===== config.mk =====
export PLATFORM = asap7
export DESIGN_NAME = alu_seq_flat
export DESIGN_NICKNAME = d
export VERILOG_FILES = /design/src/rtl/alu_seq_if.sv /design/src/rtl/alu_seq.sv /design/src/flat_wrapper.sv
export SDC_FILE = /design/constraint.sdc
export NUM_CORES = 1
export LEC_CHECK = 0
export ABC_CLOCK_PERIOD_IN_PS = 999
export BUFFER_PORTS_ARGS = -buffer_cell BUFx2_ASAP7_75t_R
export CAP_MARGIN = 40
export CORE_ASPECT_RATIO = 2
export CORE_MARGIN = 1
export CORE_UTILIZATION = 55
export CORNER = BC
export DETAILED_ROUTE_END_ITERATION = 8
export HOLD_SLACK_MARGIN = 15.0
export PLACE_DENSITY_LB_ADDON = 0.08
export SLEW_MARGIN = 10
export SYNTH_ARGS = -nofsm -noshare
export SYNTH_HDL_FRONTEND = slang
export SYNTH_SLANG_ARGS = --single-unit
export TNS_END_PERCENT = 100

===== constraint.sdc =====
# times in ps, capacitances in fF
create_clock -name clk -period 999 [get_ports clk]
set_input_delay 149.85 -clock clk [delete_from_list [all_inputs] [get_ports clk]]
set_output_delay 149.85 -clock clk [all_outputs]
set_load 0.5 [all_outputs]

===== src/rtl/alu_seq_if.sv =====
// Request/result bundle for alu_seq: operation handshake in, registered results out.
interface alu_seq_if #(
   parameter int W = 8
);
   logic         valid_i;
   logic         ready_o;
   logic [3:0]   ALU_ctrl;
   logic [W-1:0] A;
   logic [W-1:0] B;
   logic [W-1:0] res_lo;
   logic [W-1:0] res_hi;
   logic         cout;
   logic         zero;
   logic         valid_o;

   modport master (
      output valid_i, ALU_ctrl, A, B,
      input  ready_o, res_lo, res_hi, cout, zero, valid_o
   );

   modport slave (
      input  valid_i, ALU_ctrl, A, B,
      output ready_o, res_lo, res_hi, cout, zero, valid_o
   );
endinterface


===== src/rtl/alu_seq.sv =====
// Multi-cycle ALU: single-cycle logic/arith ops plus iterative shift-add
// multiply and restoring divide, all behind a registered valid/ready handshake.
module alu_seq #(
   parameter int W      = 8,
   parameter bit DIV_EN = 1'b1
) (
   input logic       clk,
   input logic       reset,
   alu_seq_if.slave  bus
);
   localparam int CW = $clog2(W) + 1;

   typedef enum logic {IDLE, BUSY} state_e;

   state_e        state_q, state_d;
   logic [CW-1:0] cnt_q, cnt_d;
   logic          is_div_q, is_div_d;
   logic [W-1:0]  hi_q, hi_d;
   logic [W-1:0]  lo_q, lo_d;
   logic [W-1:0]  b_q, b_d;
   logic [W-1:0]  res_lo_q, res_lo_d;
   logic [W-1:0]  res_hi_q, res_hi_d;
   logic          cout_q, cout_d;
   logic          valid_q, valid_d;

   logic op_and, op_or, op_add, op_sub;
   logic op_slt, op_nor, op_mul, op_div;

   assign op_and = (bus.ALU_ctrl == 4'd0);
   assign op_or  = (bus.ALU_ctrl == 4'd1);
   assign op_add = (bus.ALU_ctrl == 4'd2);
   assign op_sub = (bus.ALU_ctrl == 4'd6);
   assign op_slt = (bus.ALU_ctrl == 4'd7);
   assign op_nor = (bus.ALU_ctrl == 4'd12);
   assign op_mul = (bus.ALU_ctrl == 4'd3);
   assign op_div = DIV_EN && (bus.ALU_ctrl == 4'd4);

   // sub is A + ~B + 1 so cout matches the carry of the adder
   logic [W:0]   sum;
   logic [W-1:0] sc_lo;
   logic         sc_cout;

   assign sum = {1'b0, bus.A}
              + {1'b0, op_sub ? ~bus.B : bus.B}
              + {{W{1'b0}}, op_sub};

   always_comb begin
      sc_lo   = '0;
      sc_cout = 1'b0;
      unique case (1'b1)
         op_and: sc_lo = bus.A & bus.B;
         op_or:  sc_lo = bus.A | bus.B;
         op_add,
         op_sub: begin
            sc_lo   = sum[W-1:0];
            sc_cout = sum[W];
         end
         op_slt: sc_lo = {{(W-1){1'b0}}, bus.A < bus.B};
         op_nor: sc_lo = ~(bus.A | bus.B);
         default: ;
      endcase
   end

   // mul: {hi,lo} holds partial product with multiplier shifting out of lo
   logic [W:0]   madd;
   logic [W-1:0] mhi, mlo;

   assign madd       = {1'b0, hi_q} + (lo_q[0] ? {1'b0, b_q} : '0);
   assign {mhi, mlo} = {madd, lo_q[W-1:1]};

   // div: hi is the remainder, dividend bits shift out of lo as quotient shifts in
   logic [W:0]   dsh;
   logic [W-1:0] dsub, dhi, dlo;
   logic         ge;

   assign dsh  = {hi_q, lo_q[W-1]};
   assign ge   = (dsh >= {1'b0, b_q});
   assign dsub = dsh[W-1:0] - b_q;
   assign dhi  = ge ? dsub : dsh[W-1:0];
   assign dlo  = {lo_q[W-2:0], ge};

   always_comb begin
      state_d  = state_q;
      cnt_d    = cnt_q;
      is_div_d = is_div_q;
      hi_d     = hi_q;
      lo_d     = lo_q;
      b_d      = b_q;
      res_lo_d = res_lo_q;
      res_hi_d = res_hi_q;
      cout_d   = cout_q;
      valid_d  = 1'b0;
      unique case (state_q)
         IDLE: begin
            if (bus.valid_i) begin
               if (op_mul || op_div) begin
                  state_d  = BUSY;
                  cnt_d    = '0;
                  is_div_d = op_div;
                  hi_d     = '0;
                  lo_d     = op_div ? bus.A : bus.B;
                  b_d      = op_div ? bus.B : bus.A;
               end else begin
                  res_lo_d = sc_lo;
                  res_hi_d = '0;
                  cout_d   = sc_cout;
                  valid_d  = 1'b1;
               end
            end
         end
         BUSY: begin
            hi_d  = is_div_q ? dhi : mhi;
            lo_d  = is_div_q ? dlo : mlo;
            cnt_d = cnt_q + 1'b1;
            if (cnt_q == CW'(W - 1)) begin
               state_d  = IDLE;
               res_hi_d = hi_d;
               res_lo_d = lo_d;
               cout_d   = 1'b0;
               valid_d  = 1'b1;
            end
         end
         default: state_d = IDLE;
      endcase
   end

   always_ff @(posedge clk) begin
      if (!reset) begin
         state_q  <= IDLE;
         cnt_q    <= '0;
         is_div_q <= 1'b0;
         hi_q     <= '0;
         lo_q     <= '0;
         b_q      <= '0;
         res_lo_q <= '0;
         res_hi_q <= '0;
         cout_q   <= 1'b0;
         valid_q  <= 1'b0;
      end else begin
         state_q  <= state_d;
         cnt_q    <= cnt_d;
         is_div_q <= is_div_d;
         hi_q     <= hi_d;
         lo_q     <= lo_d;
         b_q      <= b_d;
         res_lo_q <= res_lo_d;
         res_hi_q <= res_hi_d;
         cout_q   <= cout_d;
         valid_q  <= valid_d;
      end
   end

   assign bus.ready_o = (state_q == IDLE);
   assign bus.res_lo  = res_lo_q;
   assign bus.res_hi  = res_hi_q;
   assign bus.cout    = cout_q;
   assign bus.zero    = (res_lo_q == '0);
   assign bus.valid_o = valid_q;
endmodule

===== src/flat_wrapper.sv =====
// flat-port wrapper written by rule: the top's interface ports become plain ports
module alu_seq_flat 
#(
   parameter int W      = 8,
   parameter bit DIV_EN = 1'b1
)
  (clk, reset, bus_valid_i, bus_ALU_ctrl, bus_A, bus_B, bus_ready_o, bus_res_lo, bus_res_hi, bus_cout, bus_zero, bus_valid_o);
  alu_seq_if #(.W(W)) bus_i ();
  input logic clk;
  input logic reset;
  input wire logic [$bits(bus_i.valid_i)-1:0] bus_valid_i;
  input wire logic [$bits(bus_i.ALU_ctrl)-1:0] bus_ALU_ctrl;
  input wire logic [$bits(bus_i.A)-1:0] bus_A;
  input wire logic [$bits(bus_i.B)-1:0] bus_B;
  output wire logic [$bits(bus_i.ready_o)-1:0] bus_ready_o;
  output wire logic [$bits(bus_i.res_lo)-1:0] bus_res_lo;
  output wire logic [$bits(bus_i.res_hi)-1:0] bus_res_hi;
  output wire logic [$bits(bus_i.cout)-1:0] bus_cout;
  output wire logic [$bits(bus_i.zero)-1:0] bus_zero;
  output wire logic [$bits(bus_i.valid_o)-1:0] bus_valid_o;
  assign bus_i.valid_i = bus_valid_i;
  assign bus_i.ALU_ctrl = bus_ALU_ctrl;
  assign bus_i.A = bus_A;
  assign bus_i.B = bus_B;
  assign bus_ready_o = bus_i.ready_o;
  assign bus_res_lo = bus_i.res_lo;
  assign bus_res_hi = bus_i.res_hi;
  assign bus_cout = bus_i.cout;
  assign bus_zero = bus_i.zero;
  assign bus_valid_o = bus_i.valid_o;
  alu_seq #(.W(W), .DIV_EN(DIV_EN)) u_core (.clk(clk), .reset(reset), .bus(bus_i));
endmodule

==> metrics, run 1 <==
top_reg_cell synth=DFFHQNx1; Slowest cell on crit path=DFFHQNx1; number of port buffers=42; register share of total power=42.4%; Worst EP arrival=417 ps; cell repeated most along the worst path=OA21x2; max-slew violations=0; Die Wd=a little under 10 um; Hold Fails Final Rpt=0; Top Ports=43; Clock power frac=around a quarter; vias in the first global route=4501; Post-Route Utilization=59.4%; synthesized cell area=64.1 um^2; P_sw=0.0000583 W; post-synthesis sequential area ratio=a little over a fifth; leading post-synthesis cells by cell area=DFFHQNx1, OA211x2, XNOR2x2; Starting Density=56.0%; final net count=roughly 590; Final min period=between 300 and 400 ps; Total GRT Usage=10.7%; reg2reg path depth=15; share of cells above drive strength 1=42.6%; Detailed Routing Iterations Pass 1=4; Overflow after GRT=0; Yosys cell types=40; Die H=17.3 um; Core Region=~110 um^2; Worst VDD drop=0.000878 V; P_leak=between 40 and 50 nW; Gate Count Post-Synth=557; first-pass GRT wire length=2.26 mm; clk_skew=about 2.8 ps; Detail Route Antenna Nets=0; Worst Hold Path Cells=2; Tcrit/Tclk final=38.0%; PostCTS Resize Cnt=0; share of the synthesized area in the top cell type=21.9%; CTS max path bufs=2; worst path bufs/invs=2; htree depth=2; Int Pwr=between 0.0001 and 0.00015 W; RePlAce Congestion=0.543; hold buffers post-CTS=0; setup TNS=0 ps; Cells after DPL=roughly 670; Post-CTS Setup Bufs=0; most frequent cells after synthesis=INVx1, DFFHQNx1, BUFx2; Rows=56; Num CTS Buffers=5; DRC Markers=0; worst min-delay path category=reg2reg; vias per inst=between 7 and 8; Largest stage delay, worst path=69 ps; CTS tree=done; crit path kind=reg2reg; Cell Count, Final, Fillers Out=675; DP Wirelength=between 1 and 1.5 mm; largest net degree at the start of global routing=50; Max Clock Freq=2.63 GHz; Critical Path RT=1036 ps; Crit Path Max Fanout=13; Die ar.=166 um^2; Worst-Margin Slew=140 ps; worst skew pair latency=approximately 44 ps; WL/cell=2.12 um; final setup fails=0; clock sink total=48; fillers=689; PD cells=2760 mW/mm^2; Sw Ratio=31.1%; combinational fraction of design power=33.4%; Area Growth Syn to Fin=5.94%; RSZ-0062 raised after global routing=no; syn avg cell area=between 0.1 and 0.15 um^2; syn_nets=approximately 590; top-count cell post-synth=INVx1; WL final=1.43 mm; WP depth=15; initial DRC count=between 150 and 200; Synth Warn #=1; crit end category=register; total power=0.000187 W; Yosys reg bits=48; Clk pin slew, worst setup/hold paths=21 ps; # Max-Cap Violations=0; Clock Tree Root=BUFx4; status=complete, no violations; Async S/R FF share, synth=0%; worst path cell trace=OR3x1 -> FAx1 -> INVx1 -> OA21x2 -> OA21x2 -> OA21x2 -> MAJx2 -> MAJx2 -> INVx1 -> FAx1 -> XNOR2x2 -> XNOR2x2 -> OA21x2 -> NAND2x1 -> AO32x1; slew margin rel.=56.3%; top cell type by total area after synthesis=DFFHQNx1; Crit path max-delay family=compound AO/OA/AOI/OAI gates; startpoint types=register; antenna fix cells=0; vias=4962
==> power by group through the flow <==
stage	logic, W	clock network, W	registers (W)
after floorplan	0.0000562	0	0.0000804
after global placement	0.0000619	0	0.0000823
after detailed placement	0.0000622	0	0.0000823
after CTS	0.0000623	0.0000454	0.0000794
after global routing	0.0000648	0.0000476	0.0000796
final	0.0000626	0.0000453	0.0000793
==> logic make-up (layout without fill, tap and decap cells) <==
kind of cell,after synthesis,in the layout,synth area share (%)
adder cells (fa/ha/maj),28,28,6.53
AND/OR/NAND/NOR,163,163,22.9
XOR/XNOR,39,39,9.81
AO/OA/AOI/OAI,159,159,28.3
flip-flops,48,48,21.9
buffers and inverters,120,126,10.7
==> worst register-to-register path, delay by kind of cell, from the launching register on <==
kind / cells / stage delay, ps
adders and majority gates: 4 / 85
and+or+nand+nor: 2 / 50
AOI/OAI and AO/OA: 5 / 94
xor gates and xnor gates: 2 / 49
buffers and inverters: 2 / 26
DFF: 1 / 69
==> registers in the layout (all words and copies together) (netlist names) <==
name                cells
u_core.b_q              8
u_core.bus.cout         1
u_core.bus.res_hi       8
u_core.bus.res_lo       8
u_core.bus.valid_o      1
u_core.cnt_q            4
u_core.hi_q             8
u_core.is_div_q         1
u_core.lo_q             8
u_core.state_q          1
==> placed cells by master (no fill, tap or decap), drive strengths merged, types with 3 or more instances in the layout <==
master	instances
OAI22	4
BUF	49
AND2	37
AND3	28
XNOR2	24
AND4	6
AO22	3
OA211	34
OA22	4
AO32	15
DFFHQN	48
AO221	10
FA	7
NAND2	37
AOI21	5
OR3	18
OA21	34
OR4	6
AO21	37
MAJ	21
NOR2	15
OAI21	5
XOR2	15
INV	77
OR2	12
==> area by class of cell <==
type                       instances  area [um^2]  share of cell area, %
multi-input combinational        389         43.2                   63.7
sequential                        48         14.0                   20.6
inverter                          76         3.41                   5.03
tap                              112         3.27                   4.81
timing repair buffer              42         3.06                   4.51
clock buffer                       7        0.816                   1.20
clock inverter                     1       0.0729                  0.107
==> stage by stage <==
step                      worst slack [ps]  area (um^2)  hold slack [ps]
after CTS                              622         67.9             43.6
after detailed placement               586         67.0             43.4
after floorplan                        620         64.0             42.7
after global routing                   607         67.9             45.8
final                                  619         67.9             43.5
after global placement                 588         67.0             43.4
==> metal layers <==
layer	GRT usage (%)	vias to the layer above	wire length (um)	share of wire (%)
M7	0	-	0	0
M5	1.72	0	23	1.6
M1	-	1910	-	-
M2	24.7	2743	527	37
M6	0	0	0	0
M3	23.1	284	756	53
M4	1.90	25	123	8.6
==> worst paths after layout <==
check	from	endpoint	slack [ps]
hold reg to reg	u_core.bus.res_hi[2]	u_core.bus.res_hi[2]	43
setup / recovery	u_core.lo_q[0]	u_core.bus.res_hi[6]	619
setup reg to reg	u_core.lo_q[0]	u_core.bus.res_hi[6]	619
hold / removal	u_core.bus.res_hi[2]	u_core.bus.res_hi[2]	43
No activity file was read; power rests on OpenSTA's default activity.
==> run 2: changes to the inputs <==
ABC_CLOCK_PERIOD_IN_PS = 320   (was 999)
clock period = 320 ps   (was 999 ps; I/O delays follow)
==> run 2 against run 1 <==
Against the previous run:
- clock skew increased by 0.72 ps
- routed wire length increased by 0.56%
- via count increased by 2.0%
- sequential share of layout area decreased by 0.69 points
- setup slack got worse by 630 ps
- hold slack improved by 0.30 ps
- final area increased by 3.5%
- largest power group unchanged
- fmax increased by 16%
- critical path type unchanged
- register-to-register slack got worse by 630 ps
- critical path depth increased by 1
- flip-flop and latch count unchanged
- global-route usage decreased by 0.17 points
- the flow now finishes with violations (setup timing)
- critical endpoint unchanged
==> metrics, run 2 (same netlist as run 1, synthesis figures left out) <==
RePlAce Congestion=0.541; vias=5061; Worst-Margin Slew=roughly 140 ps; Clk pin slew, worst setup/hold paths=21 ps; Tcrit/Tclk final=102%; Int Pwr=0.000409 W; number of port buffers=42; Die H=17.3 um; Die Wd=approximately 9.6 um; WL M3=753 um; worst min-delay path category=reg2reg; share of cells above drive strength 1=45.3%; Crit Path Max Fanout=3; combinational fraction of design power=between 30% and 40%; Hold Fails Final Rpt=0; cell repeated most along the worst path=OA21x2; Slowest cell on crit path=DFFHQNx1; Worst EP arrival=362 ps; P_sw=between 0.00015 and 0.0002 W; Core Region=114 um^2; wl on M2=536 um; antenna fix cells=0; largest net degree at the start of global routing=50; DP Wirelength=1.10 mm; failing checks=setup timing; slew margin rel.=55.6%; final setup fails=2; crit end category=register; Setup WS post-layout=-6.26 ps; htree depth=2; final net count=618; Rows=56; Detailed Routing Iterations Pass 1=4; Largest stage delay, worst path=40 ps; Sw Ratio=30.8%; status=complete, but fails checks; Top Ports=43; P_leak=49.8 nW; Clock power frac=23.7%; WL final=1.44 mm; Area Growth Syn to Fin=9.61%; # Max-Cap Violations=0; Die ar.=166 um^2; Clock Tree Root=BUFx4; worst skew pair latency=45 ps; worst path cell trace=BUFx3 -> OR2x2 -> FAx1 -> INVx1 -> AO221x1 -> OA21x2 -> OA21x2 -> MAJx2 -> MAJx2 -> INVx2 -> FAx1 -> XNOR2x2 -> XNOR2x2 -> OA21x2 -> NAND2x1 -> AO32x1; Reg2Reg Setup Slack=-6 ps; Num CTS Buffers=5; Post-Route Utilization=61.4%; Overflow after GRT=0; CTS tree=done; Detail Route Antenna Nets=0; WL/cell=about 2.1 um; initial DRC count=153; Worst VDD drop=0.00216 V; PostCTS Resize Cnt=0; max-slew violations=0; hold_ws=43.8 ps; fillers=694; PD cells=8430 mW/mm^2; Max Clock Freq=3.07 GHz; RSZ-0062 raised after global routing=yes; placed cell areas=slightly below 70 um^2; commonest cells after routing, fill and taps aside=INVx1, DFFHQNx1, BUFx2; first-pass GRT wire length=2.18 mm; Final Instance Area=70.2 um^2; Critical Path RT=356 ps; clock sink total=between 40 and 50; DR WL M4=around 120 um; Total GRT Usage=between 10% and 20%; Starting Density=56.0%; leading cell type in the layout, fill and taps excluded=INVx1; startpoint types=register; clk_skew=3.54 ps; register share of total power=41.1%; CTS max path bufs=2; DRC Markers=0; total power=0.000592 W; crit path kind=reg2reg; vias in the first global route=4368; Final min period=326 ps; vias per inst=approximately 7.2
run 2: what timing repair did:
item | CTS | global route
endpoints found under the setup margin | 2 | 2
hold buffers | 0 | 0
hold endpoints to repair | 0 | 0
pin swaps | 1 | 0
setup buffers | 3 | 0
run 2: path summary, 6_finish.rpt:
kind / endpoint / cells after the start / from
worst max register to register: u_core.bus.res_hi[6] / 16 / u_core.lo_q[0]
worst max-delay path: u_core.bus.res_hi[6] / 16 / u_core.lo_q[0]
worst min-delay path: u_core.bus.cout / 2 / u_core.bus.cout
worst min register to register: u_core.bus.cout / 2 / u_core.bus.cout
run 2: per-layer routing:
layer | up-vias | GRT usage (%) | part of all wire [%]
M1 | 1961 | - | -
M2 | 2774 | 24.6 | 37
M3 | 298 | 22.3 | 52
M4 | 28 | 1.82 | 8.4
M5 | 0 | 1.99 | 1.9
M6 | 0 | 0 | 0
M7 | - | 0 | 0
run 2: cell type report:
| class | instances | area, um^2 | share of cell area (%) |
|---|---|---|---|
| inverter | 76 | 3.43 | 4.88 |
| timing repair buffer | 68 | 5.39 | 7.68 |
| sequential | 48 | 14.0 | 19.9 |
| clock inverter | 1 | 0.0729 | 0.104 |
| clock buffer | 7 | 0.816 | 1.16 |
| multi-input combinational | 389 | 43.2 | 61.6 |
| tap | 112 | 3.27 | 4.65 |
run 2: stage by stage:
stage / instances / TNS, ps / worst slack, ps
floorplan: 557 / -67.8 / -32.2
global placement: 690 / -20.7 / -12.6
detailed placement: 690 / -24.7 / -14.7
CTS: 701 / -4.90 / -4.90
global route: 701 / -26.7 / -16.5
finish: 701 / -7.09 / -6.26
run 2: critical path: cells and delay by family, from the launching register on:
kind	cells	cell delay, ps
xor+xnor	2	48
compound gates	5	89
fa+ha+maj	4	75
simple gates	2	26
flops	1	40
buf+inv	3	37
run 2: power by group through the flow:
stage / Sequential (W) / Clock [W] / Combinational [W]
after floorplan: 0.000251 / 0 / 0.000175
after detailed placement: 0.000253 / 0 / 0.000206
after CTS: 0.000243 / 0.000141 / 0.000207
after global placement: 0.000252 / 0 / 0.000205
final: 0.000243 / 0.000140 / 0.000208
after global routing: 0.000244 / 0.000147 / 0.000215
